[src/rtl/sobolrng_mdim.sv]
// ---------------------------------------------------------------------------
// sobolrng_mdim
//   Multi-dimension Sobol quasi-random generator for the stochastic-computing
//   datapath. Every dimension shares one index counter. The direction vector
//   used on each step is the one selected by the lowest zero bit of the index,
//   which produces the Gray-code Sobol order. Each accepted transfer
//   (oValid & iReady) advances every dimension by one sample. oWrap pulses for
//   one cycle when the 2^BITWIDTH period completes.
//
//   Optional build macro SOBOLRNG_MDIM_SCRAMBLE_EN:
//     When defined, the block adds an iScramble input. Each dimension's output
//     is the state register XORed with its scramble word. The state sequence
//     and the wrap behaviour do not change.
//     When undefined, oRand is the raw state.
// ---------------------------------------------------------------------------
module sobolrng_mdim #(
  parameter int BITWIDTH = 8,
  parameter int NUM_DIM  = 2
) (
  input  logic                                  iClk,
  input  logic                                  iRst,
  input  logic                                  iEn,
  input  logic                                  iClr,
  input  logic [NUM_DIM*BITWIDTH*BITWIDTH-1:0]  iDirVec,
`ifdef SOBOLRNG_MDIM_SCRAMBLE_EN
  input  logic [NUM_DIM*BITWIDTH-1:0]           iScramble,
`endif
  input  logic                                  iReady,
  output logic                                  oValid,
  output logic [NUM_DIM*BITWIDTH-1:0]           oRand,
  output logic [BITWIDTH-1:0]                   oIdx,
  output logic                                  oWrap
);

  localparam logic [BITWIDTH-1:0] IDX_ONE = {{(BITWIDTH-1){1'b0}}, 1'b1};

  // Registered state
  logic [BITWIDTH-1:0]         idx_q,   idx_d;
  logic [NUM_DIM*BITWIDTH-1:0] state_q, state_d;
  logic                        valid_q, valid_d;
  logic                        wrap_q,  wrap_d;

  // Combinational helpers
  logic                        fire;
  logic                        idx_last;
  logic [BITWIDTH-1:0]         sel_onehot;
  logic [NUM_DIM*BITWIDTH-1:0] dir_sel;

  assign fire     = valid_q & iReady;
  assign idx_last = &idx_q;

  // Select each dimension's direction vector from the lowest zero bit of the index
  always_comb begin
    // NOTE: every signal gets a default before any conditional update.
    // This keeps the block free of latches.
    sel_onehot = ~idx_q & (idx_q + IDX_ONE);
    dir_sel    = '0;
    for (int d = 0; d < NUM_DIM; d++) begin
      for (int k = 0; k < BITWIDTH; k++) begin
        dir_sel[d*BITWIDTH +: BITWIDTH] = dir_sel[d*BITWIDTH +: BITWIDTH]
          | (iDirVec[((d*BITWIDTH + k)*BITWIDTH) +: BITWIDTH] & {BITWIDTH{sel_onehot[k]}});
      end
    end
  end

  // Next state: clear wins over advance, and a fire on the last index wraps to zero
  always_comb begin
    idx_d   = idx_q;
    state_d = state_q;
    valid_d = iEn;
    wrap_d  = 1'b0;
    if (iClr) begin
      idx_d   = '0;
      state_d = '0;
      valid_d = 1'b0;
    end else if (fire) begin
      if (idx_last) begin
        idx_d   = '0;
        state_d = '0;
        wrap_d  = 1'b1;
      end else begin
        idx_d   = idx_q + IDX_ONE;
        state_d = state_q ^ dir_sel;
      end
    end
  end

  // State registers with synchronous active-high reset
  always_ff @(posedge iClk) begin
    // NOTE: use non-blocking assignments for every flop.
    // Each register then sees the pre-edge value of the others.
    if (iRst) begin
      idx_q   <= '0;
      state_q <= '0;
      valid_q <= 1'b0;
      wrap_q  <= 1'b0;
    end else begin
      idx_q   <= idx_d;
      state_q <= state_d;
      valid_q <= valid_d;
      wrap_q  <= wrap_d;
    end
  end

  assign oValid = valid_q;
  assign oIdx   = idx_q;
  assign oWrap  = wrap_q;

`ifdef SOBOLRNG_MDIM_SCRAMBLE_EN
  assign oRand = state_q ^ iScramble;
`else
  assign oRand = state_q;
`endif

endmodule

[config.mk]
export PLATFORM = asap7
export DESIGN_NAME = sobolrng_mdim
export DESIGN_NICKNAME = d
export VERILOG_FILES = /design/src/rtl/sobolrng_mdim.sv
export SDC_FILE = /design/constraint.sdc
export NUM_CORES = 1
export LEC_CHECK = 0
export ABC_AREA = 0
export BUFFER_PORTS_ARGS = -buffer_cell BUFx3_ASAP7_75t_R
export CAP_MARGIN = 20
export CORE_ASPECT_RATIO = 0.5
export CORE_MARGIN = 1
export CORE_UTILIZATION = 27
export CORNER = WC
export DETAILED_ROUTE_END_ITERATION = 10
export PLACE_DENSITY_LB_ADDON = 0.1
export REMOVE_ABC_BUFFERS = 1
export SKIP_CTS_REPAIR_TIMING = 1
export SYNTH_ARGS = -nofsm -noshare
export SYNTH_HDL_FRONTEND = slang
export SYNTH_SLANG_ARGS = --single-unit
export TNS_END_PERCENT = 50
[constraint.sdc]
# times in ps, capacitances in fF
create_clock -name iClk -period 510 [get_ports iClk]
set_clock_uncertainty 5 [all_clocks]
set_input_delay 25.5 -clock iClk [delete_from_list [all_inputs] [get_ports iClk]]
set_output_delay 25.5 -clock iClk [all_outputs]
set_load 0.5 [all_outputs]
* After elaboration in Yosys (flattened, before gate mapping)
Index checks and enable logic that the tools add are counted.
** Cells by class
- $add $sub $neg :: 1
- Multiply operators :: 0
- Divide/modulo/power cells :: 0
- Order comparisons :: 0
- Equal/unequal tests :: 0
- Shift operators :: 0
- Muxes and demuxes :: 3
- Bitwise logic cells :: 35
- Reductions and logical operators :: 3
** Operators with widths (count)
- $and A8 B8 Y8 :: 17
- $or A8 B8 Y8 :: 14
- $mux W16 :: 1
- $xor A16 B16 Y16 :: 1
- $add A8 B1 Y8 const B :: 1
- $mux W8 :: 1
- $not A8 Y8 :: 1
- $reduce_and A8 Y1 :: 1
- $reduce_or A3 Y1 :: 1
- $reduce_or A2 Y1 :: 1
- $and A1 B1 Y1 :: 1
- $mux W1 :: 1
- $not A1 Y1 :: 1
** Word-level totals
- Register bits after elaboration :: 26
- Bits in latches :: 0
- RAM bits :: 0
- Memory bits (read-only) :: 0
- Bits of input ports :: 133
- Output and inout port bits :: 26
- Memories :: 0

* Logic depth before layout (Yosys ltp)
Gate-level depths: netlist of run 1.
- Depth in word-level cells :: 12
- Gate-level depth with buffers :: 7
- Mapped depth without buffers :: 5

* Worst setup path after synthesis of run 1
No wires, ideal clock.
- Path type :: reg-to-reg
- Start :: register idx_q[2], in the netlist oIdx[2]
- End :: register wrap_q, in the netlist oWrap
- Setup time :: 28.4 ps
- Data arrival time :: 411.5 ps
- Required time :: 476.6 ps
- Slack :: 65.1 ps
- Stages on the path, launching flop included :: 8
- Buffers on the path :: 3
- Period minus slack after synthesis :: 444.9 ps
- Path through :: DFFHQNx1 BUFx6f OR4x1 OR4x2 BUFx6f BUFx3 OR3x1 INVx1
** On the way
- Word-level cells in the longest chain between the ends :: 2
** Ends and longest elaborated chain
- start: declaration :: line 38 : logic [BITWIDTH-1:0] idx_q, idx_d;
- start signal: assignment :: line 98 : idx_q <= idx_d;
- $reduce_and A8 Y1 :: line 50 : assign idx_last = &idx_q;
- $mux W1 :: line 77 : if (idx_last) begin
- end signal: assignment :: line 101 : wrap_q <= wrap_d;
- end: declaration :: line 41 : logic wrap_q, wrap_d;
Every way passes these cells.
A chain may end at the register's enable or synchronous reset.

* Final worst setup path of run 1
- Start :: register idx_q[1], in the netlist oIdx[1]
- End :: register state_q[13], in the netlist oRand[13]
** On the way
- Word-level cells in the longest chain between the ends :: 12
- Elaborated cells on any way between the ends :: 20
** Ends and longest elaborated chain
- $add A8 B1 Y8 or $not A8 Y8 (tied branches) :: line 56 : sel_onehot = ~idx_q & (idx_q + IDX_ONE);
- $and A8 B8 Y8 :: line 56
- $and A8 B8 Y8 :: line 61 : | (iDirVec[((d*BITWIDTH + k)*BITWIDTH) +: BITWIDTH] & {BITWIDTH{sel_onehot[k]}});
- $or A8 B8 Y8 (7 in a row) :: line 61
- $xor A16 B16 Y16 :: line 83 : state_d = state_q ^ dir_sel;
- $mux W16 (*) :: line 77
- end signal: assignment :: line 99 : state_q <= state_d;
- end: declaration :: line 39 : logic [NUM_DIM*BITWIDTH-1:0] state_q, state_d;
Every way passes the cells marked *; elsewhere a longest branch is shown, timed or not.

==> flow_metrics.tcl, run 1 <==
set metrics [dict create \
    ctsHtreeMaxLevel 1 \
    yosysTopAreaCell "DFFHQNx1" \
    area_growth_pct 42.78 \
    syn-cell-area_um2 37.25 \
    cts_buffer_depth 2 \
    nNetsFinal 637 \
    startpoint_type "register" \
    hold_violations 0 \
    critPathMaxStageDelay_ps 112 \
    avgSynthCellArea_um2 0.1092 \
    placed_cells 553 \
    wl_m2_um 522 \
    cap_violations 0 \
    viasPerCell 6.993 \
    hp-class "input port to register" \
    slew_viol_final 0 \
    status "finished clean" \
    fp.dieW_um 18.61 \
    layoutNonFillerInstCount 563 \
    grt_usage_pct 8.104 \
    wl_m4_um 126 \
    end_kind "register" \
    drt_iter0_drc 115 \
    pwr-share-clk_pct 23.9 \
    core_um2 134.3 \
    drc 0 \
    ys_ff_latch 26 \
    maxSlewHeadroom_pct 49.37 \
    yosysUniqueCellTypes 23 \
    first_pass_iters 4 \
    p_leak_uw 0.7804 \
    io_pins 159 \
    fin_ws_ps 30.22 \
    post_drt_wl_per_cell_um 2.304 \
    rows 30 \
    async_reset_ff_share_pct 0 \
    tightest_slew_ps 162.0 \
    clk_pin_slew_ps 46 \
    wl_m3_um 520 \
    crit_chain "BUFx2 -> INVx1 -> BUFx6f -> AO21x1 -> AO222x2 -> OA211x2 -> AO21x2" \
    p_sw_share_pct 22.82 \
    p_switching_uw 25.45 \
    arrival_ps 555 \
    overflow 0 \
    combPwrFrac_pct 33.2 \
    finalCritPeriodShare_pct 94.07 \
    rsz0062_at_grt "no" \
    postRouteAntennaNets 0 \
    grt_max_degree 42 \
    diodes 0 \
    numCtsBuffers 3 \
    place_ws_ps 37.46 \
    crit_fanout 11 \
    intPower_uw 85.30 \
    initial_core_util_pct 27.74 \
    crit_type "register to register" \
    clkLatencyLatePin_ps 81 \
    clock-sinks 26 \
    p_per_area_mw_per_mm2 2097 \
    synthCells 341 \
    drive_gt1_share_pct 62.23 \
    fin_util_pct 39.61 \
    cp.buffers_inverters 3 \
    hpwl_um 1061 \
    grt_pass1_wl_um 1928 \
    grt_pass1_vias 3906 \
    ir_worst_vdd_mv 0.8105 \
    yosys-top-cells-count "AND2x2, AO21x1, AND3x1" \
    pwr-share-seq_pct 42.9 \
    die-area_um2 191.8 \
    synth_ff_type "DFFHQNx1" \
    ys_seq_area_share_pct 20.35 \
    synth_area_leaders "DFFHQNx1, AND2x2, AO21x1" \
    totalWireLength_um 1297 \
    vias 3937 \
    cts-root-buf "BUFx4" \
    fp.dieH_um 10.31 \
    synth_top_area_share_pct 20.35 \
    place.gp.congestion 0.5506 \
    finalSetupViolations 0 \
    period_minus_slack_ps 479.8 \
    crit_slowest_cell "DFFHQNx1" \
    cts_tree "built" \
    cp.required_ps 585 \
    crit_family "compound AO/OA/AOI/OAI gates" \
    fmax_ghz 2.084 \
    yosys_warnings 1 \
    io_buffers 158 \
]
[worst paths after layout]
| path | slack (ps) | start | cells after the start | endpoint |
|---|---|---|---|---|
| max | 30 | oIdx[1] | 7 | oRand[13] |
| min | 6 | iDirVec[27] | 4 | oRand[3] |
| max reg2reg | 30 | oIdx[1] | 7 | oRand[13] |
| min reg2reg | 120 | oRand[3] | 3 | oRand[3] |
[worst register-to-register path, stage delays in order (launching register included)]
cell and delay, ps:
DFFHQNx1 112, BUFx2 65, INVx1 53, BUFx6f 50, AO21x1 37, AO222x2 67
OA211x2 51, AO21x2 39
[routing by layer]
layer  GRT usage (%)  up-vias
M1                 -     1568
M2             18.05     2000
M3             13.59      246
M4             3.526      119
M5             4.989        4
M6                 0        0
M7                 0        -
[placed cells by master, fill, tap and decap left out]
cell type and n:
BUFx3 163, AND2x2 56, AO21x1 56, AND3x1 35, INVx1 28, DFFHQNx1 26, BUFx2 23, OAI21x1 17
OA211x2 17, AO222x2 16, OR2x2 16, AO32x1 15, AO21x2 11, XNOR2x2 4, OR3x1 3, OR4x1 3
BUFx4 3, NOR2x1 2, AND4x1 2, BUFx6f 2, NAND2x1 1, NOR3x1 1, AO22x1 1, OR4x2 1
BUFx4f 1
[state kept, by name (all words and copies together) (netlist names)]
| register | flops |
|---|---|
| oRand | 16 |
| oValid | 1 |
| oWrap | 1 |
| oIdx | 8 |
[per-stage QoR]
stage               hold WS, ps  instance area, um^2  TNS [ps]  total power, uW
floorplan                 30.66                34.79    -73.65            66.19
global placement          55.39                52.33         0            86.61
detailed placement        54.85                52.33         0            86.60
CTS                      -39.27                52.75         0            111.9
global route              2.502                53.19         0            115.3
finish                    5.641                53.19         0            111.5
[power by group through the flow]
stage                     logic [uW]  registers (uW)  clock network, uW
final                           37.0            47.9               26.6
after detailed placement        36.6            50.0                  0
after CTS                       36.7            47.9               27.4
after global placement          36.6            50.0                  0
after floorplan                 16.1            50.1                  0
after global routing            38.6            47.9               28.8
[cell families after synthesis]
logic type	Yosys count	share of synthesized area (%)
AO/OA/AOI/OAI	133	39.37
AND/OR/NAND/NOR	120	28.65
buffers and inverters	58	9.902
flip-flops	26	20.35
XOR/XNOR	4	1.722
[layout make-up]
type                       count  area (um^2)
tap                           60        1.750
clock buffer                   4       0.4228
multi-input combinational    257        25.98
inverter                      28        1.225
sequential                    26        7.582
timing repair buffer         188        16.23
fill                         768        81.09
No activity file was read; power rests on OpenSTA's default activity.
==> inputs of run 2 (changes only) <==
--- a/config.mk
+++ b/config.mk
@@ -13,7 +13,7 @@
 export CORE_UTILIZATION = 27
 export CORNER = WC
 export DETAILED_ROUTE_END_ITERATION = 10
-export PLACE_DENSITY_LB_ADDON = 0.1
+export PLACE_DENSITY = 0.5
 export REMOVE_ABC_BUFFERS = 1
 export SKIP_CTS_REPAIR_TIMING = 1
 export SYNTH_ARGS = -nofsm -noshare
==> run 2 against run 1 <==
Sequential power barely moved. Critical endpoint is now oRand[7]. Global-route usage rose by 0.14 points. Setup slack worse by 7.8 ps. Clock power fell by 5%. Utilization fell by 0.33 points. Total power decreased by 0.80%. Via count hardly changed. Critical path depth is the same.
==> flow_metrics.tcl, run 2 (synthesis gave the netlist of run 1 again) <==
set metrics [dict create \
    status "finished clean" \
    cp.depth 7 \
    stdcell_area_um2 52.75 \
    tightest_slew_ps 156.4 \
    p_per_area_mw_per_mm2 2097 \
    crit_slowest_cell "DFFHQNx1" \
    worstHoldPathCells 4 \
    maxSlewHeadroom_pct 51.14 \
    postRouteAntennaNets 0 \
    first_pass_iters 4 \
    numCtsBuffers 3 \
    nNetsFinal 631 \
    p_sw_share_pct 24.05 \
    cts_buffer_depth 2 \
    vias 3940 \
    place_area_um2 51.93 \
    cp.required_ps 589 \
    place_ws_ps 22.36 \
    diodes 0 \
    hold_violations 0 \
    clk_pin_slew_ps 45 \
    final_common_cell "BUFx3" \
    p_leak_uw 0.7704 \
    area_growth_pct 41.60 \
    crit_type "register to register" \
    initial_core_util_pct 27.74 \
    fmax_ghz 2.051 \
    ir_worst_vdd_mv 0.8666 \
    drc 0 \
    grt_usage_pct 8.244 \
    crit_fanout 16 \
    totalWireLength_um 1323 \
    io_pins 159 \
    hpwl_um 1078 \
    mostFrequentLayoutCells "BUFx3, AND2x2, AO21x1" \
    ctsHtreeMaxLevel 1 \
    die-area_um2 191.8 \
    intPower_uw 83.26 \
    post_drt_wl_per_cell_um 2.375 \
    cts-root-buf "BUFx4" \
    finalCritPeriodShare_pct 95.61 \
    grt_pass1_wl_um 1977 \
    grt_pass1_vias 3875 \
    pwr-share-clk_pct 22.9 \
    fp.dieH_um 10.31 \
    core_um2 134.3 \
    overflow 0 \
    drive_gt1_share_pct 61.77 \
    critPathMaxStageDelay_ps 108 \
    fp.dieW_um 18.61 \
    clkLatencyLatePin_ps 82 \
    rsz0062_at_grt "no" \
    fin_ws_ps 22.39 \
    cts_tree "built" \
    combPwrFrac_pct 33.9 \
    finalSetupViolations 0 \
    startpoint_type "register" \
    final.setup.tns_ps 0 \
    grt_max_degree 42 \
    worstRegToRegCells 7 \
    viasPerCell 7.074 \
    cp.buffers_inverters 3 \
    place.gp.congestion 0.5716 \
    pwr-share-seq_pct 43.3 \
    crit_chain "BUFx2 -> INVx1 -> BUFx6f -> AO21x1 -> AO222x2 -> OA211x2 -> AO21x2" \
    slew_viol_final 0 \
    arrival_ps 566 \
    total_power_uw 110.6 \
    period_minus_slack_ps 487.6 \
    io_buffers 158 \
    crit_family "compound AO/OA/AOI/OAI gates" \
    largest_register_ffs 16 \
    p_switching_uw 26.60 \
    clock-sinks 26 \
    end_kind "register" \
    drt_iter0_drc 140 \
    hp-class "input port to register" \
    cap_violations 0 \
    rows 30 \
]
run 2: cell type report:
| type | instances | area [um^2] |
|---|---|---|
| clock buffers | 3 | 0.3062 |
| flip-flops and latches | 26 | 7.582 |
| well taps | 60 | 1.750 |
| fillers | 766 | 81.53 |
| clock inverters | 1 | 0.07290 |
| multi-input cells | 257 | 25.98 |
| inverters | 28 | 1.225 |
| repair buffers | 182 | 15.83 |
run 2: stage by stage:
step / instances / util [%] / hold slack, ps
global placement: 547 / 38.68 / 55.20
global route: 557 / 39.28 / 5.491
finish: 557 / 39.28 / 6.835
detailed placement: 547 / 38.68 / 55.12
floorplan: 311 / - / 30.66
CTS: 551 / 38.96 / -42.80
run 2: path summary, 6_finish.rpt:
kind                                   from   endpoint  slack [ps]
worst max-delay path                oIdx[1]   oRand[7]          22
worst min-delay path            iDirVec[25]   oRand[1]           7
worst max register to register      oIdx[1]   oRand[7]          22
worst min register to register    oRand[15]  oRand[15]         118
run 2: tightest hold or removal path: cells and delay by family:
| kind | cells | cell delay, ps |
|---|---|---|
| compound gates | 3 | 77 |
| buf+inv | 1 | 17 |
run 2: power by group through the flow:
stage               clock [uW]  combinational, uW  sequential [uW]
finish                    25.3               37.5             47.9
floorplan                    0               16.1             50.1
detailed placement           0               37.1             50.0
global route              27.4               39.1             47.9
CTS                       26.2               37.2             47.9
global placement             0               37.2             50.0
run 2: per-layer routing:
layer	routed length, um	global-route usage (%)
M7	0	0
M6	0	0
M5	151	5.696
M4	102	2.891
M3	521	13.67
M2	547	18.61
==> inputs of run 3 (changes only) <==
--- a/config.mk
+++ b/config.mk
@@ -8,7 +8,7 @@
 export ABC_AREA = 0
 export BUFFER_PORTS_ARGS = -buffer_cell BUFx3_ASAP7_75t_R
 export CAP_MARGIN = 20
-export CORE_ASPECT_RATIO = 0.5
+export CORE_ASPECT_RATIO = 0.6
 export CORE_MARGIN = 1
 export CORE_UTILIZATION = 27
 export CORNER = WC
==> run 3 against run 2 <==
Total power fell by 2.0%. Sequential share of layout area is essentially flat. Sequential power is essentially flat. Cell count grew 0.54%. First-iteration DRC count shrank 34%. Count of clock-buffer cells in the layout unchanged. Final area shrank 0.17%. Critical path type unchanged. Fmax up 1.6%. Die area fell by 0.69%.
==> flow_metrics.tcl, run 3 (synthesis gave the netlist of run 1 again) <==
set metrics [dict create \
    hpwl_um 1068 \
    final_common_cell "BUFx3" \
    grt_usage_pct 8.493 \
    cts-root-buf "BUFx4" \
    tightest_slew_ps 258.9 \
    crit_fanout 15 \
    maxSlewHeadroom_pct 19.11 \
    diodes 0 \
    viasPerCell 7.073 \
    end_kind "register" \
    crit_slowest_cell "DFFHQNx1" \
    place.gp.congestion 0.5666 \
    startpoint "oIdx[1]" \
    rows 33 \
    layoutNonFillerInstCount 560 \
    period_minus_slack_ps 480.1 \
    nNetsFinal 629 \
    startpoint_type "register" \
    cts_buffer_depth 2 \
    die-area_um2 190.5 \
    slew_viol_final 0 \
    finalSetupViolations 0 \
    cp.required_ps 585 \
    crit_path_end "oRand[7]" \
    initial_core_util_pct 27.65 \
    largest_register_ffs 16 \
    cpMostUsedCell "BUFx3" \
    wl_m3_um 535 \
    rr_endpoint "oRand[7]" \
    hold_violations 0 \
    area_growth_pct 41.37 \
    postRouteAntennaNets 0 \
    fp.dieH_um 11.10 \
    drive_gt1_share_pct 61.54 \
    numCtsBuffers 3 \
    vias 3961 \
    io_pins 159 \
    fin_util_pct 39.09 \
    clkLatencyLatePin_ps 79 \
    placed_cells 551 \
    core_um2 134.7 \
    arrival_ps 555 \
    drc 0 \
    regToRegStartpoint "oIdx[1]" \
    hp-class "input port to register" \
    first_pass_iters 4 \
    p_leak_uw 0.7633 \
    drt_iter0_drc 92 \
    cts_tree "built" \
    grt_max_degree 42 \
    fin_ws_ps 29.95 \
    rsz0062_at_grt "no" \
    final.setup.tns_ps 0 \
    worstRegToRegCells 7 \
    regToRegSetupSlack_ps 30 \
    mostFrequentLayoutCells "BUFx3, AND2x2, AO21x1" \
    post_drt_wl_per_cell_um 2.425 \
    totalWireLength_um 1358 \
    wl_m2_um 569 \
    clock-sinks 26 \
    crit_chain "BUFx3 -> INVx1 -> BUFx3 -> AO21x1 -> AO222x2 -> OA211x2 -> AO21x2" \
    stdcell_area_um2 52.66 \
    critPathMaxStageDelay_ps 112 \
    fp.dieW_um 17.16 \
    ctsHtreeMaxLevel 1 \
    grt_pass1_vias 3793 \
    clk_pin_slew_ps 42 \
    wl_m4_um 182 \
    grt_pass1_wl_um 2025 \
    finalCritPeriodShare_pct 94.13 \
    cap_violations 0 \
    ir_worst_vdd_mv 0.8692 \
    overflow 0 \
    p_per_area_mw_per_mm2 2059 \
    fmax_ghz 2.083 \
    crit_type "register to register" \
    place_area_um2 51.89 \
    status "finished clean" \
    place_ws_ps 12.94 \
    io_buffers 158 \
]
run 3: changes by cell type in the layout (fill, tap and decap cells not counted):
cell | before | now
BUFx6f | 3 | 2
INVx3 | 1 | 0
BUFx2 | 18 | 15
BUFx3 | 161 | 163
run 3: worst min path at each step:
| stage | from | slack (ps) | endpoint | depth (start not counted) |
|---|---|---|---|---|
| 2_1_floorplan | iRst | 31 | oWrap | 2 |
| 5_1_grt | iReady | 6 | oIdx[3] | 3 |
| 4_1_cts | iEn | -37 | oValid | 2 |
| 3_5_place_dp | iClr | 56 | oWrap | 3 |
| 3_3_place_gp | iRst | 55 | oWrap | 3 |
| 6_report | iDirVec[25] | 10 | oRand[1] | 4 |
run 3: final cells by class:
type / count / area (um^2)
repair buffers: 180 / 15.64
well taps: 66 / 1.925
inverters: 28 / 1.225
clock buffers: 3 / 0.3062
flip-flops and latches: 26 / 7.582
multi-input cells: 257 / 25.98
fillers: 703 / 82.06
run 3: where the power goes:
group	internal (uW)	switching (uW)	leakage [uW]	total, uW
registers	47.6	0.222	0.0655	47.9
logic	26.6	10.0	0.693	37.3
clock network	8.42	14.8	0.00495	23.2
run 3: worst max-delay path: cells and delay by family, from the launching register on:
| family | cells | cell delay, ps |
|---|---|---|
| AOI/OAI and AO/OA | 4 | 201 |
| buffers and inverters | 3 | 161 |
| DFF | 1 | 112 |
run 3: routing by layer:
layer  vias up  part of all wire (%)  GRT usage (%)
M1        1551                     -              -
M2        2040                    42          20.30
M3         289                    39          13.99
M4          81                    13          5.023
M5           0                   5.2          2.427
M6           0                     0              0
M7           -                     0              0
run 3: metrics by stage:
step | total power [uW] | hold WS [ps]
2_1_floorplan | 66.19 | 30.66
3_3_place_gp | 86.80 | 55.06
3_5_place_dp | 86.87 | 55.53
4_1_cts | 108.7 | -37.40
5_1_grt | 112.4 | 6.317
6_report | 108.5 | 9.641
